`config.mk`:
```
export PLATFORM = ihp-sg13g2
export DESIGN_NAME = fetch_stage_flat
export DESIGN_NICKNAME = d
export VERILOG_FILES = /design/src/rtl/fetch_stage_if.sv /design/src/rtl/fetch_stage.sv /design/src/flat_wrapper.sv
export SDC_FILE = /design/constraint.sdc
export NUM_CORES = 1
export LEC_CHECK = 0
export BUFFER_PORTS_ARGS = -buffer_cell sg13g2_buf_2
export CAP_MARGIN = 20
export CORE_AREA = 20 20 214 217
export CTS_BUF_LIST = sg13g2_buf_16
export DETAILED_ROUTE_END_ITERATION = 12
export DIE_AREA = 0 0 234 237
export GPL_TIMING_DRIVEN = 0
export PLACE_DENSITY = 0.86
export SETUP_SLACK_MARGIN = 0.15
export SKIP_CTS_REPAIR_TIMING = 1
export SLEW_MARGIN = 20
export SYNTH_ARGS = -nofsm -noshare
export SYNTH_HDL_FRONTEND = slang
export SYNTH_SLANG_ARGS = --single-unit
```
`constraint.sdc`:
```
create_clock -name clk -period 14.7 [get_ports clk]
set_input_delay 0.735 -clock clk [delete_from_list [all_inputs] [get_ports clk]]
set_output_delay 0.735 -clock clk [all_outputs]
set_load 0.005 [all_outputs]
```
`src/rtl/fetch_stage_if.sv`:
```
// Fetch-stage bus: instruction-memory port, execute redirect and the decode-side output handshake.
// Width macros WORD_BITS / DWORD_BITS default to 32 / 64 when not supplied by the build.
`ifndef WORD_BITS
`define WORD_BITS 32
`endif
`ifndef DWORD_BITS
`define DWORD_BITS 64
`endif

// out_valid/out_ready: the head entry transfers on a rising edge where both are high.
// out_valid never depends on out_ready, and a redirect in the same cycle cancels the transfer.
interface fetch_stage_if;
    logic [`DWORD_BITS-1:0] imem_pc;
    logic [`WORD_BITS-1:0]  imem_instr;
    logic                   redirect_valid;
    logic [`DWORD_BITS-1:0] redirect_pc;
    logic                   out_valid;
    logic                   out_ready;
    logic [`WORD_BITS-1:0]  out_instr;
    logic [`DWORD_BITS-1:0] out_pc;
    logic                   out_misaligned;

    modport master (
        output imem_pc,
        input  imem_instr,
        input  redirect_valid,
        input  redirect_pc,
        output out_valid,
        input  out_ready,
        output out_instr,
        output out_pc,
        output out_misaligned
    );

    modport slave (
        input  imem_pc,
        output imem_instr,
        output redirect_valid,
        output redirect_pc,
        input  out_valid,
        output out_ready,
        input  out_instr,
        input  out_pc,
        input  out_misaligned
    );
endinterface

```
`src/rtl/fetch_stage.sv`:
```
// Instruction fetch: PC register, 2-entry {pc, instr, misaligned} buffer toward decode, redirect flush.
// Optional FETCH_MISALIGN_CHECK_EN: a misaligned redirect injects one flagged NOP and halts fetch.
`ifndef WORD_BITS
`define WORD_BITS 32
`endif
`ifndef DWORD_BITS
`define DWORD_BITS 64
`endif

module fetch_stage #(
    parameter logic [`DWORD_BITS-1:0] RESET_PC = 64'h0
) (
    input  logic          clk,
    input  logic          reset,
    fetch_stage_if.master bus,
    output logic          o_dbg_halt
);

    localparam logic [`WORD_BITS-1:0] NOP = 32'h0000_0013;

    typedef enum logic {
        S_RUN  = 1'b0,
        S_HALT = 1'b1
    } state_t;

    state_t                  r_state;
    state_t                  w_state_nxt;
    logic [`DWORD_BITS-1:0]  r_pc;
    logic [1:0]              r_count;
    logic                    r_rd;
    logic                    r_wr;
    logic [`DWORD_BITS-1:0]  r_ent_pc    [2];
    logic [`WORD_BITS-1:0]   r_ent_instr [2];
    logic                    w_pop;
    logic                    w_push;
    logic                    w_redir_mis;
    logic [`DWORD_BITS-1:0]  w_redir_pc;

    assign w_pop  = (r_count != 2'd0) & bus.out_ready;
    assign w_push = (r_state == S_RUN) & ~bus.redirect_valid & ((r_count < 2'd2) | w_pop);

`ifdef FETCH_MISALIGN_CHECK_EN
    logic [1:0] r_ent_mis;
    assign w_redir_mis        = bus.redirect_valid & (bus.redirect_pc[1:0] != 2'b00);
    assign w_redir_pc         = bus.redirect_pc;
    assign bus.out_misaligned = r_ent_mis[r_rd];
`else
    // Without the check, the low target bits are simply dropped.
    assign w_redir_mis        = 1'b0;
    assign w_redir_pc         = {bus.redirect_pc[`DWORD_BITS-1:2], 2'b00};
    assign bus.out_misaligned = 1'b0;
`endif

    always_comb begin
        w_state_nxt = r_state;
        if (bus.redirect_valid) begin
            w_state_nxt = w_redir_mis ? S_HALT : S_RUN;
        end
    end

    always_ff @(posedge clk or posedge reset) begin
        if (reset) begin
            r_state <= S_RUN;
        end else begin
            r_state <= w_state_nxt;
        end
    end

    always_ff @(posedge clk or posedge reset) begin
        if (reset) begin
            r_pc    <= RESET_PC;
            r_count <= 2'd0;
            r_rd    <= 1'b0;
            r_wr    <= 1'b0;
            for (int i = 0; i < 2; i++) begin
                r_ent_pc[i]    <= '0;
                r_ent_instr[i] <= '0;
            end
`ifdef FETCH_MISALIGN_CHECK_EN
            r_ent_mis <= 2'b00;
`endif
        end else if (bus.redirect_valid) begin
            // Redirect wins over any push/pop this cycle.
            r_pc <= w_redir_pc;
            r_rd <= 1'b0;
            if (w_redir_mis) begin
                r_ent_pc[0]    <= bus.redirect_pc;
                r_ent_instr[0] <= NOP;
`ifdef FETCH_MISALIGN_CHECK_EN
                r_ent_mis[0]   <= 1'b1;
`endif
                r_count        <= 2'd1;
                r_wr           <= 1'b1;
            end else begin
                r_count <= 2'd0;
                r_wr    <= 1'b0;
            end
        end else begin
            if (w_push) begin
                r_ent_pc[r_wr]    <= r_pc;
                r_ent_instr[r_wr] <= bus.imem_instr;
`ifdef FETCH_MISALIGN_CHECK_EN
                r_ent_mis[r_wr]   <= 1'b0;
`endif
                r_wr              <= ~r_wr;
                r_pc              <= r_pc + 64'd4;
            end
            if (w_pop) begin
                r_rd <= ~r_rd;
            end
            case ({w_push, w_pop})
                2'b10:   r_count <= r_count + 2'd1;
                2'b01:   r_count <= r_count - 2'd1;
                default: r_count <= r_count;
            endcase
        end
    end

    assign bus.imem_pc   = r_pc;
    assign bus.out_valid = (r_count != 2'd0);
    assign bus.out_instr = r_ent_instr[r_rd];
    assign bus.out_pc    = r_ent_pc[r_rd];
    assign o_dbg_halt    = (r_state == S_HALT);

endmodule

```
`src/flat_wrapper.sv`:
```
// flat-port wrapper written by rule: the top's interface ports become plain ports
module fetch_stage_flat 
#(
    parameter logic [`DWORD_BITS-1:0] RESET_PC = 64'h0
)
  (clk, reset, o_dbg_halt, bus_imem_pc, bus_imem_instr, bus_redirect_valid, bus_redirect_pc, bus_out_valid, bus_out_ready, bus_out_instr, bus_out_pc, bus_out_misaligned);
  fetch_stage_if bus_i ();
  input  logic clk;
  input  logic reset;
  output logic o_dbg_halt;
  output wire logic [$bits(bus_i.imem_pc)-1:0] bus_imem_pc;
  input wire logic [$bits(bus_i.imem_instr)-1:0] bus_imem_instr;
  input wire logic [$bits(bus_i.redirect_valid)-1:0] bus_redirect_valid;
  input wire logic [$bits(bus_i.redirect_pc)-1:0] bus_redirect_pc;
  output wire logic [$bits(bus_i.out_valid)-1:0] bus_out_valid;
  input wire logic [$bits(bus_i.out_ready)-1:0] bus_out_ready;
  output wire logic [$bits(bus_i.out_instr)-1:0] bus_out_instr;
  output wire logic [$bits(bus_i.out_pc)-1:0] bus_out_pc;
  output wire logic [$bits(bus_i.out_misaligned)-1:0] bus_out_misaligned;
  assign bus_imem_pc = bus_i.imem_pc;
  assign bus_i.imem_instr = bus_imem_instr;
  assign bus_i.redirect_valid = bus_redirect_valid;
  assign bus_i.redirect_pc = bus_redirect_pc;
  assign bus_out_valid = bus_i.out_valid;
  assign bus_i.out_ready = bus_out_ready;
  assign bus_out_instr = bus_i.out_instr;
  assign bus_out_pc = bus_i.out_pc;
  assign bus_out_misaligned = bus_i.out_misaligned;
  fetch_stage #(.RESET_PC(RESET_PC)) u_core (.clk(clk), .reset(reset), .bus(bus_i), .o_dbg_halt(o_dbg_halt));
endmodule
```
# == Word level (Yosys, flattened, before mapping) ==
# Index checks and enable logic that the tools add are counted.
# op_classes
n_reduce_logical,6
addsub,3
mux,24
eq_ne,2
magnitude_cmp,4
bitwise_logic,8
# ops
operator,count
$mux W64,8
$mux W32,5
$bwmux W128,1
$mux W128,1
$add A64 B3 Y64 const B,1
$bwmux W64,1
$demux W64 S1,1
$demux W32 S1,1
$reduce_bool A2 Y1,3
$ge A2 B2 Y1 const B,2
$mux W1,4
$not A1 Y2,2
$pmux W2 S2,1
$not A1 Y1,3
$reduce_bool A3 Y1,1
$add A2 B1 Y2 const B,1
$and A1 B1 Y1,2
$eq A2 B1 Y1 const B,1
$eq A2 B2 Y1 const B,1
$lt A2 B1 Y1 const B,1
$lt A2 B2 Y1 const B,1
$mux W2,1
$reduce_and A2 Y1,1
$sub A2 B1 Y2 const B,1
2 further kinds,2
# word_totals
regBits,260

# == Longest topological paths before layout ==
# Gate-level depths: netlist of the first run.
# depth
ltp_word,8
mapped_depth,8
mapped_depth_nobuf,5

# == Least setup slack after synthesis of the first run ==
# OpenSTA, ideal clock, no wires.
# synth_path
path_kind,input to register
start,input port bus_out_ready
end,"register u_core.r_pc[20], in the netlist u_core.bus.imem_pc[20]"
n_path_buf,3
t_arrival_ps,1606
cell_stages,8
setup_ps,128
slack_ps,12965
cell_sequence,nor2b_1 -> buf_2 -> nor4_2 -> buf_4 -> buf_4 -> nand4_1 -> xnor2_1 -> o21ai_1
# synth_via
elab_chain_len,4
# synth_rtl
element,line_no,source
start: declaration,flat_wrapper.sv:16,input wire logic [$bits(bus_i.out_ready)-1:0] bus_out_ready;
$and A1 B1 Y1,fetch_stage.sv:39,assign w_pop = (r_count != 2'd0) & bus.out_ready;
$or A1 B1 Y1,fetch_stage.sv:40,assign w_push = (r_state == S_RUN) & ~bus.redirect_valid & ((r_count < 2'd2) | w_pop);
$and A1 B1 Y1,fetch_stage.sv:40,
$reduce_bool A2 Y1 (no source line),--,
end signal: assignment,fetch_stage.sv:84,r_pc <= w_redir_pc;
end signal: assignment,fetch_stage.sv:106,r_pc <= r_pc + 64'd4;
end: declaration,fetch_stage.sv:28,logic [`DWORD_BITS-1:0] r_pc;
# No other way between the ends.
# A chain may end at the register's enable or synchronous reset.

# == Worst setup path after layout of the first run ==
# layout_path
start,register u_core.r_rd
end,output port bus_out_pc[48]
# layout_via
elab_chain_len,4
# layout_rtl
element,line_no,source
start: declaration,fetch_stage.sv:30,logic r_rd;
start signal: assignment,fetch_stage.sv:109,r_rd <= ~r_rd;
$not A1 Y2 (implied by the code),fetch_stage.sv:122,assign bus.out_pc = r_ent_pc[r_rd];
$mux W64 (implied by the code) (3 in a row),fetch_stage.sv:122,
end: declaration,flat_wrapper.sv:18,output wire logic [$bits(bus_i.out_pc)-1:0] bus_out_pc;
# No other way between the ends. The select of a mux whose other input is x is not followed.

==> impl_metrics.yaml, run 1 <==
placement:
  pre_cts_slack_ps: 12220
  place.gp.congestion: 0.566
  hpwl_um: 40700
  portBuffers: 254
  dp_cells: 1396
floorplanning:
  ios: 263
  core_region_area_um2: 37300
  start_util_pct: 59.5
  die_h_um: 237
  die-area_um2: 55500
  die_w_um: 234
  rows: 51
  taps: 0
global_routing:
  grt_overflow_total: 0
  grt-busiest-layer: "Metal2"
  grt_pass1_vias: 9866
  grt.metal4_usage_pct: 0.392
  metal2_usage_pct: 30.9
  grt_pass1_wl_um: 77300
  track_usage_pct: 12.2
  grt_max_degree: 9
  antenna_found_initial: 0
  metal3_usage_pct: 19.1
routing:
  viasPerCell: 6.60
  wl_per_cell_um: 36.7
  drt_iter0_markers: 573
  postRouteAntennaNets: 0
  wirelength_um: 52700
  drc: 0
  vias: 9487
  dr.pass1.iters: 5
timing:
  worst_pin_slew_ps: 399
  clock_skew_ps: 6.86
  finalHoldViolCount: 0
  maxSlewHeadroom_pct: 84.1
  rsz0062_at_grt: "no"
  finalCritPeriodShare_pct: 17.3
  setup_viol: 0
  period_minus_slack_ps: 2550
  maxSlewViolCount: 0
  max_freq_mhz: 392
  setup_tns_ps: 0
  timing.final.ws_setup_ps: 12150
  drv_fanout: 0
hold_path:
  hold_path.startpoint: "u_core.r_ent_pc[45]"
  hold_end: "u_core.r_ent_pc[45]"
  min_delay_path_depth: 2
  hold_path.class: "reg2reg"
synth:
  syn_inst: 1034
  syn_avg_cell_area_um2: 21.5
  ys_types: 29
  ys_warn_count: 1
  yosysSeqAreaShare_pct: 56.1
  synth_seq_cells: 254
  synth_area_um2: 22200
cts:
  insertion_delay_ps: 260
  path_clk_slew_ps: 20
  clock_sinks: 254
  cts_tree: "built"
  clockBufferDepth: 3
  h-tree-depth: 3
  cts-root-buf: "buf_16"
  cts_made_buffers: 41
final_layout:
  n_antenna_cell: 0
  drive_gt1_share_pct: 23.4
  syn_to_final_growth_pct: 22.3
  fin_nets: 1539
  final_common_cell: "buf_2"
  final_cell_mix: "buf_2, mux2_1, dfrbpq_1"
  fin_cells: 1438
  fin_util_pct: 72.8
worst_setup_path:
  worstPathArrival_ps: 1810
  required_ps: 13970
  rrSetupSlack_ps: 12690
  worst_setup_path_start_kind: "register"
  r2r_cells: 10
  r2r_end: "u_core.bus.imem_pc[41]"
  crit_type: "reg2out"
  r2r_start: "u_core.bus.imem_pc[5]"
  crit_fanout: 8
  critPathCaptureType: "output port"
power_and_ir_drop:
  power.density_nw_per_um2: 78.0
  power_mw: 2.12
  p_leak_nw: 865
  peakVddDrop_uv: 1200
run:
  maxCapViolations: 0
status:
  status: "completed"
[worst max-delay path by stage]
stage	to	cells after the start	start	slack (ps)
final	bus_out_pc[48]	7	u_core.r_rd	12150
after global routing	bus_out_pc[48]	7	u_core.r_rd	12000
after CTS	bus_out_pc[48]	7	u_core.r_rd	12100
after detailed placement	u_core.bus.imem_pc[20]	11	bus_out_ready	12220
after global placement	u_core.r_ent_pc[24]	2	reset	7990
after floorplan	u_core.bus.imem_pc[10]	1	reset	9470
[metrics by stage]
| stage | cell area (um^2) | hold WS [ps] |
|---|---|---|
| after floorplan | 22200 | 263 |
| after global placement | 24500 | 272 |
| after detailed placement | 25300 | 279 |
| after CTS | 27100 | 285 |
| after global routing | 27100 | 298 |
| final | 27100 | 288 |
[registers in the layout, summed over array words and instances, names as in the netlist]
| register | count |
|---|---|
| u_core.bus.imem_pc | 62 |
| u_core.r_ent_instr | 64 |
| u_core.r_count | 2 |
| u_core.r_wr | 1 |
| u_core.r_ent_pc | 124 |
| u_core.r_rd | 1 |
[cell usage after synthesis]
| cell | number | area share [%] |
|---|---|---|
| o21ai_1 | 73 | 3.0 |
| xor2_1 | 29 | 1.9 |
| buf_8 | 4 | 0.43 |
| nand2_2 | 1 | 0.049 |
| nor4_2 | 4 | 0.39 |
| and2_1 | 10 | 0.41 |
| and3_1 | 3 | 0.17 |
| nor2b_1 | 22 | 0.90 |
| nand3b_1 | 1 | 0.057 |
| nand3_1 | 53 | 2.2 |
| buf_2 | 20 | 0.82 |
| a22oi_1 | 9 | 0.44 |
| dfrbpq_1 | 254 | 56 |
| a21oi_1 | 5 | 0.20 |
| buf_1 | 68 | 2.2 |
| inv_1 | 17 | 0.42 |
| nor4_1 | 3 | 0.15 |
| nor2_1 | 16 | 0.52 |
| mux2_1 | 271 | 22 |
| nor2_2 | 1 | 0.049 |
| tielo | 1 | 0.033 |
| buf_4 | 11 | 0.72 |
| nor3_1 | 17 | 0.69 |
| or4_1 | 14 | 0.92 |
| and4_1 | 3 | 0.20 |
| nand4_1 | 35 | 1.7 |
| xnor2_1 | 9 | 0.59 |
| or2_1 | 3 | 0.12 |
| nand2_1 | 77 | 2.5 |
[cell type report]
cell class                 instances  area, um^2
buffer                           103         929
fill                            1498       10100
timing repair buffer             357        3050
sequential                       254       12400
inverter                          17        92.5
clock inverter                     1        7.26
clock buffer                      41        1860
tie                                6        43.5
multi-input combinational        659        8720
[where the power goes]
group | internal, mW | switching (mW)
sequential | 1.12 | 0.0599
combinational | 0.186 | 0.138
clock | 0.406 | 0.207
total | 1.71 | 0.405
[worst max-delay path, cell delays in order (launching register included)]
cell	delay, ps
dfrbpq_1	170
buf_1	110
buf_1	150
buf_1	280
buf_1	200
buf_1	290
mux2_1	260
buf_2	100
[metal layers]
layer	wire, um	up-vias	part of all wire (%)
Metal2	27300	4564	52
Metal4	1950	2	3.7
Metal5	9	-	0.017
Metal3	23400	268	44
Metal1	-	4653	-
[kinds of logic (layout without fill, tap and decap cells)]
logic type / count (synthesis) / count (layout) / share of synthesized area [%]
buf+inv: 120 / 519 / 4.60
other cells: 1 / 6 / 0.0327
flops: 254 / 254 / 56.1
mux: 271 / 271 / 22.2
simple gates: 263 / 263 / 11.0
compound gates: 87 / 87 / 3.63
xor+xnor: 38 / 38 / 2.49
(Power assumes the default switching activity.)
==> run 2: changes to the inputs <==
ABC_AREA = 1   (was unset)
CORE_AREA = 20 20 231 234   (was 20 20 214 217)
DIE_AREA = 0 0 251 254   (was 0 0 234 237)
PLACE_DENSITY = 0.76   (was 0.86)
clock period = 2.2 ns   (was 14.7 ns; I/O delays follow)
==> run 2 against run 1 <==
- the flow now finishes with violations (negative setup slack)
- cell area rose by 2.1%
- clock skew increased by 0.76 ps
- worst setup slack worse by 13000 ps
- sequential power grew to 6.5 times the previous value
- die area grew 15%
- critical path type is now reg2reg
- sequential share of layout area shrank 0.90 points
- global-route usage is 0.39 points lower
- power rose to 6.4 times the previous value
- routed wire length increased by 13%
==> impl_metrics.yaml, run 2 <==
floorplanning:
  die_h_um: 254
  taps: 0
  die-area_um2: 63800
  ios: 263
  rows: 55
  die_w_um: 251
  start_util_pct: 50.1
  core_region_area_um2: 43800
final_layout:
  fin_nets: 1886
  fin_area_um2: 27700
  final_common_cell: "nand2_1"
  regMostFlops: "u_core.r_ent_pc"
  multi_input_area_um2: 8260
  drive_gt1_share_pct: 21.2
  fin_util_pct: 63.2
  n_antenna_cell: 0
  final_cell_mix: "nand2_1, buf_2, dfrbpq_1"
  largest_register_ffs: 124
  fillers: 2169
  regArea_um2: 12500
  fin_cells: 1785
  syn_to_final_growth_pct: 26.3
placement:
  dpl_cell_area_um2: 25100
  hpwl_um: 46100
  pre_cts_slack_ps: -932
  portBuffers: 253
  dp_cells: 1673
  place.gp.congestion: 0.576
status:
  status: "complete, but fails checks"
  violations: "negative setup slack"
timing:
  setup_viol: 35
  clock_skew_ps: 7.62
  maxSlewHeadroom_pct: 85.3
  maxSlewViolCount: 0
  drv_fanout: 0
  rsz0062_at_grt: "yes"
  finalCritPeriodShare_pct: 126
  whs_ps: 48.4
  max_freq_mhz: 359
  timing.final.ws_setup_ps: -582
  finalHoldViolCount: 0
  setup_tns_ps: -11310
  worst_pin_slew_ps: 369
  period_minus_slack_ps: 2780
hold_path:
  hold_path.startpoint: "bus_redirect_pc[4]"
  hold_end: "u_core.bus.imem_pc[4]"
  hold_path.class: "in2reg"
  min_delay_path_depth: 3
synth:
  syn_avg_cell_area_um2: 16.8
  synth_top_area_cell: "dfrbpq_1"
  synth_area_um2: 21900
  ys_types: 28
  yosys_most_used_dff: "dfrbpq_1"
  ys_warn_count: 1
  post-synth-top-count-cell: "nand2_1"
  synth_area_leaders: "dfrbpq_1, o21ai_1, nand2_1"
  yosysSeqAreaShare_pct: 56.7
  netlist.area_leader.share_pct: 56.7
  synth_seq_cells: 254
  synthTopCellsByCount: "nand2_1, dfrbpq_1, o21ai_1, inv_1, mux2_1"
  syn_inst: 1302
global_routing:
  grt_pass1_wl_um: 85700
  track_usage_pct: 11.8
  grt_pass1_vias: 11100
  grt_max_degree: 9
  grt_overflow_total: 0
  antenna_found_initial: 0
cts:
  h-tree-depth: 3
  clockBufferDepth: 3
  cts-root-buf: "buf_16"
  cts_made_buffers: 41
  clock_sinks: 254
  insertion_delay_ps: 260
  cts_tree: "built"
  path_clk_slew_ps: 30
routing:
  viasPerCell: 6.28
  drt_iter0_markers: 795
  postRouteAntennaNets: 0
  wirelength_um: 59800
  vias: 11200
  drc: 0
  wl_per_cell_um: 33.5
  dr.pass1.iters: 5
worst_setup_path:
  worst_setup_path_start_kind: "register"
  max_stage_delay_ps: 200
  cpMaxStageDelayCell: "dfrbpq_2"
  critPathCaptureType: "register"
  r2r_start: "u_core.bus.imem_pc[3]"
  worstPathArrival_ps: 2920
  cp-startpoint: "u_core.bus.imem_pc[3]"
  required_ps: 2340
  r2r_cells: 23
  r2r_end: "u_core.bus.imem_pc[62]"
  cp_common_cell: "nor3_2"
  crit_chain: "nand2_2, nor3_2, nand4_1, buf_4, nor3_2, buf_1, nand4_1, buf_2, nor3_2, nand4_1, buf_4, nor3_2, nand3_1, buf_4, nor3_2, nand3_1, buf_4, nor3_2, nand2_2, nand2_1, nand3_1, nand2_1, nand2_2"
  rrSetupSlack_ps: -580
  crit_type: "reg2reg"
  crit_fanout: 5
power_and_ir_drop:
  power.density_nw_per_um2: 492
  p_leak_nw: 1200
  power_mw: 13.6
  peakVddDrop_uv: 11100
run:
  maxCapViolations: 0
==> run 2: cell types whose count changed after synthesis, sizes merged, moves of 16 or more <==
cell,change
a22oi,+19
inv,+112
o21ai,+173
buf,-24
a21oi,+16
xor2,-29
nor2b,-22
nand2,+220
mux2,-177
nand4,-29
==> run 2: how the worst max path moves through the flow <==
stage	to	slack [ps]	depth (start not counted)
floorplan	u_core.bus.imem_pc[62]	-40	17
finish	u_core.bus.imem_pc[62]	-580	23
global placement	u_core.bus.imem_pc[62]	-880	17
global route	u_core.bus.imem_pc[63]	-740	24
CTS	u_core.bus.imem_pc[62]	-980	17
detailed placement	u_core.bus.imem_pc[62]	-930	17
==> run 2: power by group <==
| part | internal (mW) | switching (mW) |
|---|---|---|
| Combinational | 0.862 | 1.03 |
| Clock | 2.72 | 1.39 |
| Sequential | 7.31 | 0.333 |
==> run 2: cells by family after synthesis <==
group | count (synthesis) | synth area share, %
multiplexers | 94 | 7.78
other | 1 | 0.0331
flip-flops | 254 | 56.7
AO/OA/AOI/OAI | 302 | 12.8
AND/OR/NAND/NOR | 424 | 15.3
XOR/XNOR | 19 | 1.26
buffers and inverters | 208 | 6.05
==> run 2: critical path: cells and delay by family (launching register included) <==
kind	cells	cell delay, ps
buffers and inverters	6	670
AND/OR/NAND/NOR	17	1800
flip-flops	1	200
==> run 2: layout make-up <==
type | count | share of cell area [%]
clock inverters | 1 | 0.0262
inverters | 129 | 2.70
tie cells | 6 | 0.157
flip-flops and latches | 254 | 44.9
repair buffers | 436 | 13.5
multi-input cells | 839 | 29.8
clock buffers | 41 | 6.71
plain buffers | 79 | 2.18
==> run 2: per-layer routing <==
layer	GRT usage (%)	wire, um	up-vias
Metal5	0	0	-
Metal1	-	-	5496
Metal2	28.5	30000	5354
Metal3	19.2	27300	366
Metal4	0.431	2530	0
==> run 3: changes to the inputs <==
PLACE_DENSITY = unset   (was 0.76)
PLACE_DENSITY_LB_ADDON = 0.1   (was unset)
==> run 3 against run 2 <==
- the run still ends with negative setup slack unresolved
- clock power hardly changed
- cell area is 1.4% higher
- sequential share of layout area is 0.62 points lower
- first-iteration DRC count is 32% lower
- critical path depth is 11 higher
- worst setup slack worse by 75 ps
- sequential power hardly changed
- routed wire length is 0.63% higher
- core utilization is 0.88 points higher
- power is 0.41% higher
- worst hold slack better by 1.6 ps
- sequential cell count stayed put
==> impl_metrics.yaml, run 3 (synthesis gave the netlist of run 2 again) <==
worst_setup_path:
  cp_common_cell: "buf_1"
  crit_fanout: 3
  r2r_end: "u_core.bus.imem_pc[4]"
  worstPathArrival_ps: 2980
  cpMaxStageDelayCell: "dfrbpq_2"
  worst_setup_path_start_kind: "register"
  r2r_start: "u_core.bus.imem_pc[2]"
  rrSetupSlack_ps: -660
  max_stage_delay_ps: 190
  r2r_cells: 34
  crit_type: "reg2reg"
  required_ps: 2320
  critPathCaptureType: "register"
timing:
  timing.final.ws_setup_ps: -657
  finalCritPeriodShare_pct: 130
  max_freq_mhz: 350
  worst_pin_slew_ps: 355
  finalHoldViolCount: 0
  clock_skew_ps: 5.67
  rsz0062_at_grt: "yes"
  period_minus_slack_ps: 2860
  maxSlewHeadroom_pct: 85.8
  drv_fanout: 0
  setup_viol: 37
  maxSlewViolCount: 0
routing:
  wl_per_cell_um: 32.6
  drc: 0
  vias: 11300
  wirelength_um: 60200
  postRouteAntennaNets: 0
  dr.pass1.iters: 4
  viasPerCell: 6.11
  drt_iter0_markers: 540
floorplanning:
  ios: 263
  core_region_area_um2: 43800
  die_w_um: 251
  start_util_pct: 50.1
  die-area_um2: 63800
  die_h_um: 254
  taps: 0
  rows: 55
cts:
  path_clk_slew_ps: 20
  insertion_delay_ps: 250
  cts-root-buf: "buf_16"
  cts_tree: "built"
  cts_made_buffers: 41
  clock_sinks: 254
  h-tree-depth: 3
  clockBufferDepth: 3
global_routing:
  grt_overflow_total: 0
  grt_max_degree: 9
  track_usage_pct: 11.5
  grt_pass1_wl_um: 83500
  grt_pass1_vias: 11000
  antenna_found_initial: 0
placement:
  hpwl_um: 45200
  dp_cells: 1674
  pre_cts_slack_ps: -864
  place.gp.congestion: 0.557
  portBuffers: 253
power_and_ir_drop:
  p_leak_nw: 1160
  peakVddDrop_uv: 5470
  power.density_nw_per_um2: 488
  power_mw: 13.7
hold_path:
  hold_path.class: "in2reg"
  min_delay_path_depth: 3
  hold_path.startpoint: "bus_imem_instr[3]"
  hold_end: "u_core.r_ent_instr[3]"
status:
  violations: "negative setup slack"
  status: "complete, but fails checks"
final_layout:
  final_cell_mix: "buf_1, nand2_1, buf_2"
  largest_register_ffs: 124
  syn_to_final_growth_pct: 28.1
  n_antenna_cell: 0
  multi_input_area_um2: 8250
  fin_cells: 1845
  fin_nets: 1946
  final_common_cell: "buf_1"
  drive_gt1_share_pct: 20.3
  fillers: 2269
  regMostFlops: "u_core.r_ent_pc"
  regArea_um2: 12400
run:
  maxCapViolations: 0
## run 3: final cells by class
type | instances | area share [%]
repair buffers | 496 | 14.7
clock inverters | 1 | 0.0258
tie cells | 6 | 0.155
plain buffers | 79 | 2.16
inverters | 129 | 2.67
multi-input cells | 839 | 29.4
flip-flops and latches | 254 | 44.3
clock buffers | 41 | 6.62
## run 3: metrics by stage
stage / utilization (%) / hold slack, ps / cell area (um^2) / TNS (ps)
6_report: 64.1 / 50.0 / 28100 / -9410
5_1_grt: 64.1 / 22.2 / 28100 / -14080
4_1_cts: 61.6 / 14.9 / 27000 / -18730
3_5_place_dp: 57.3 / 281 / 25100 / -18480
3_3_place_gp: 55.4 / 277 / 24300 / -16440
2_1_floorplan: - / 218 / 22000 / -65.3
## run 3: worst max-delay path, delay by kind of cell (launching register included)
| family | cells | cell delay [ps] |
|---|---|---|
| buf+inv | 30 | 2280 |
| flops | 1 | 190 |
| simple gates | 2 | 100 |
| compound gates | 1 | 60 |
| xor+xnor | 1 | 100 |
## run 3: worst max-delay path by stage
stage                                      from                      to  cells after the start
after global routing      u_core.bus.imem_pc[2]   u_core.bus.imem_pc[4]                     34
after global placement    u_core.bus.imem_pc[2]  u_core.bus.imem_pc[62]                     16
final                     u_core.bus.imem_pc[2]   u_core.bus.imem_pc[4]                     34
after floorplan           u_core.bus.imem_pc[3]  u_core.bus.imem_pc[62]                     17
after detailed placement  u_core.bus.imem_pc[3]  u_core.bus.imem_pc[62]                     17
after CTS                 u_core.bus.imem_pc[3]  u_core.bus.imem_pc[62]                     17
## run 3: power by group
group | internal [mW] | total (mW) | switching [mW]
Sequential | 7.31 | 7.64 | 0.326
Clock | 2.72 | 4.10 | 1.38
Combinational | 0.916 | 1.96 | 1.05
## run 3: per-layer routing
metal / vias to the layer above / track usage (%) / wire [um]
Metal1: 5613 / - / -
Metal4: 4 / 0.216 / 2160
Metal5: - / 0 / 9
Metal3: 278 / 19.2 / 27500
Metal2: 5382 / 27.5 / 30500
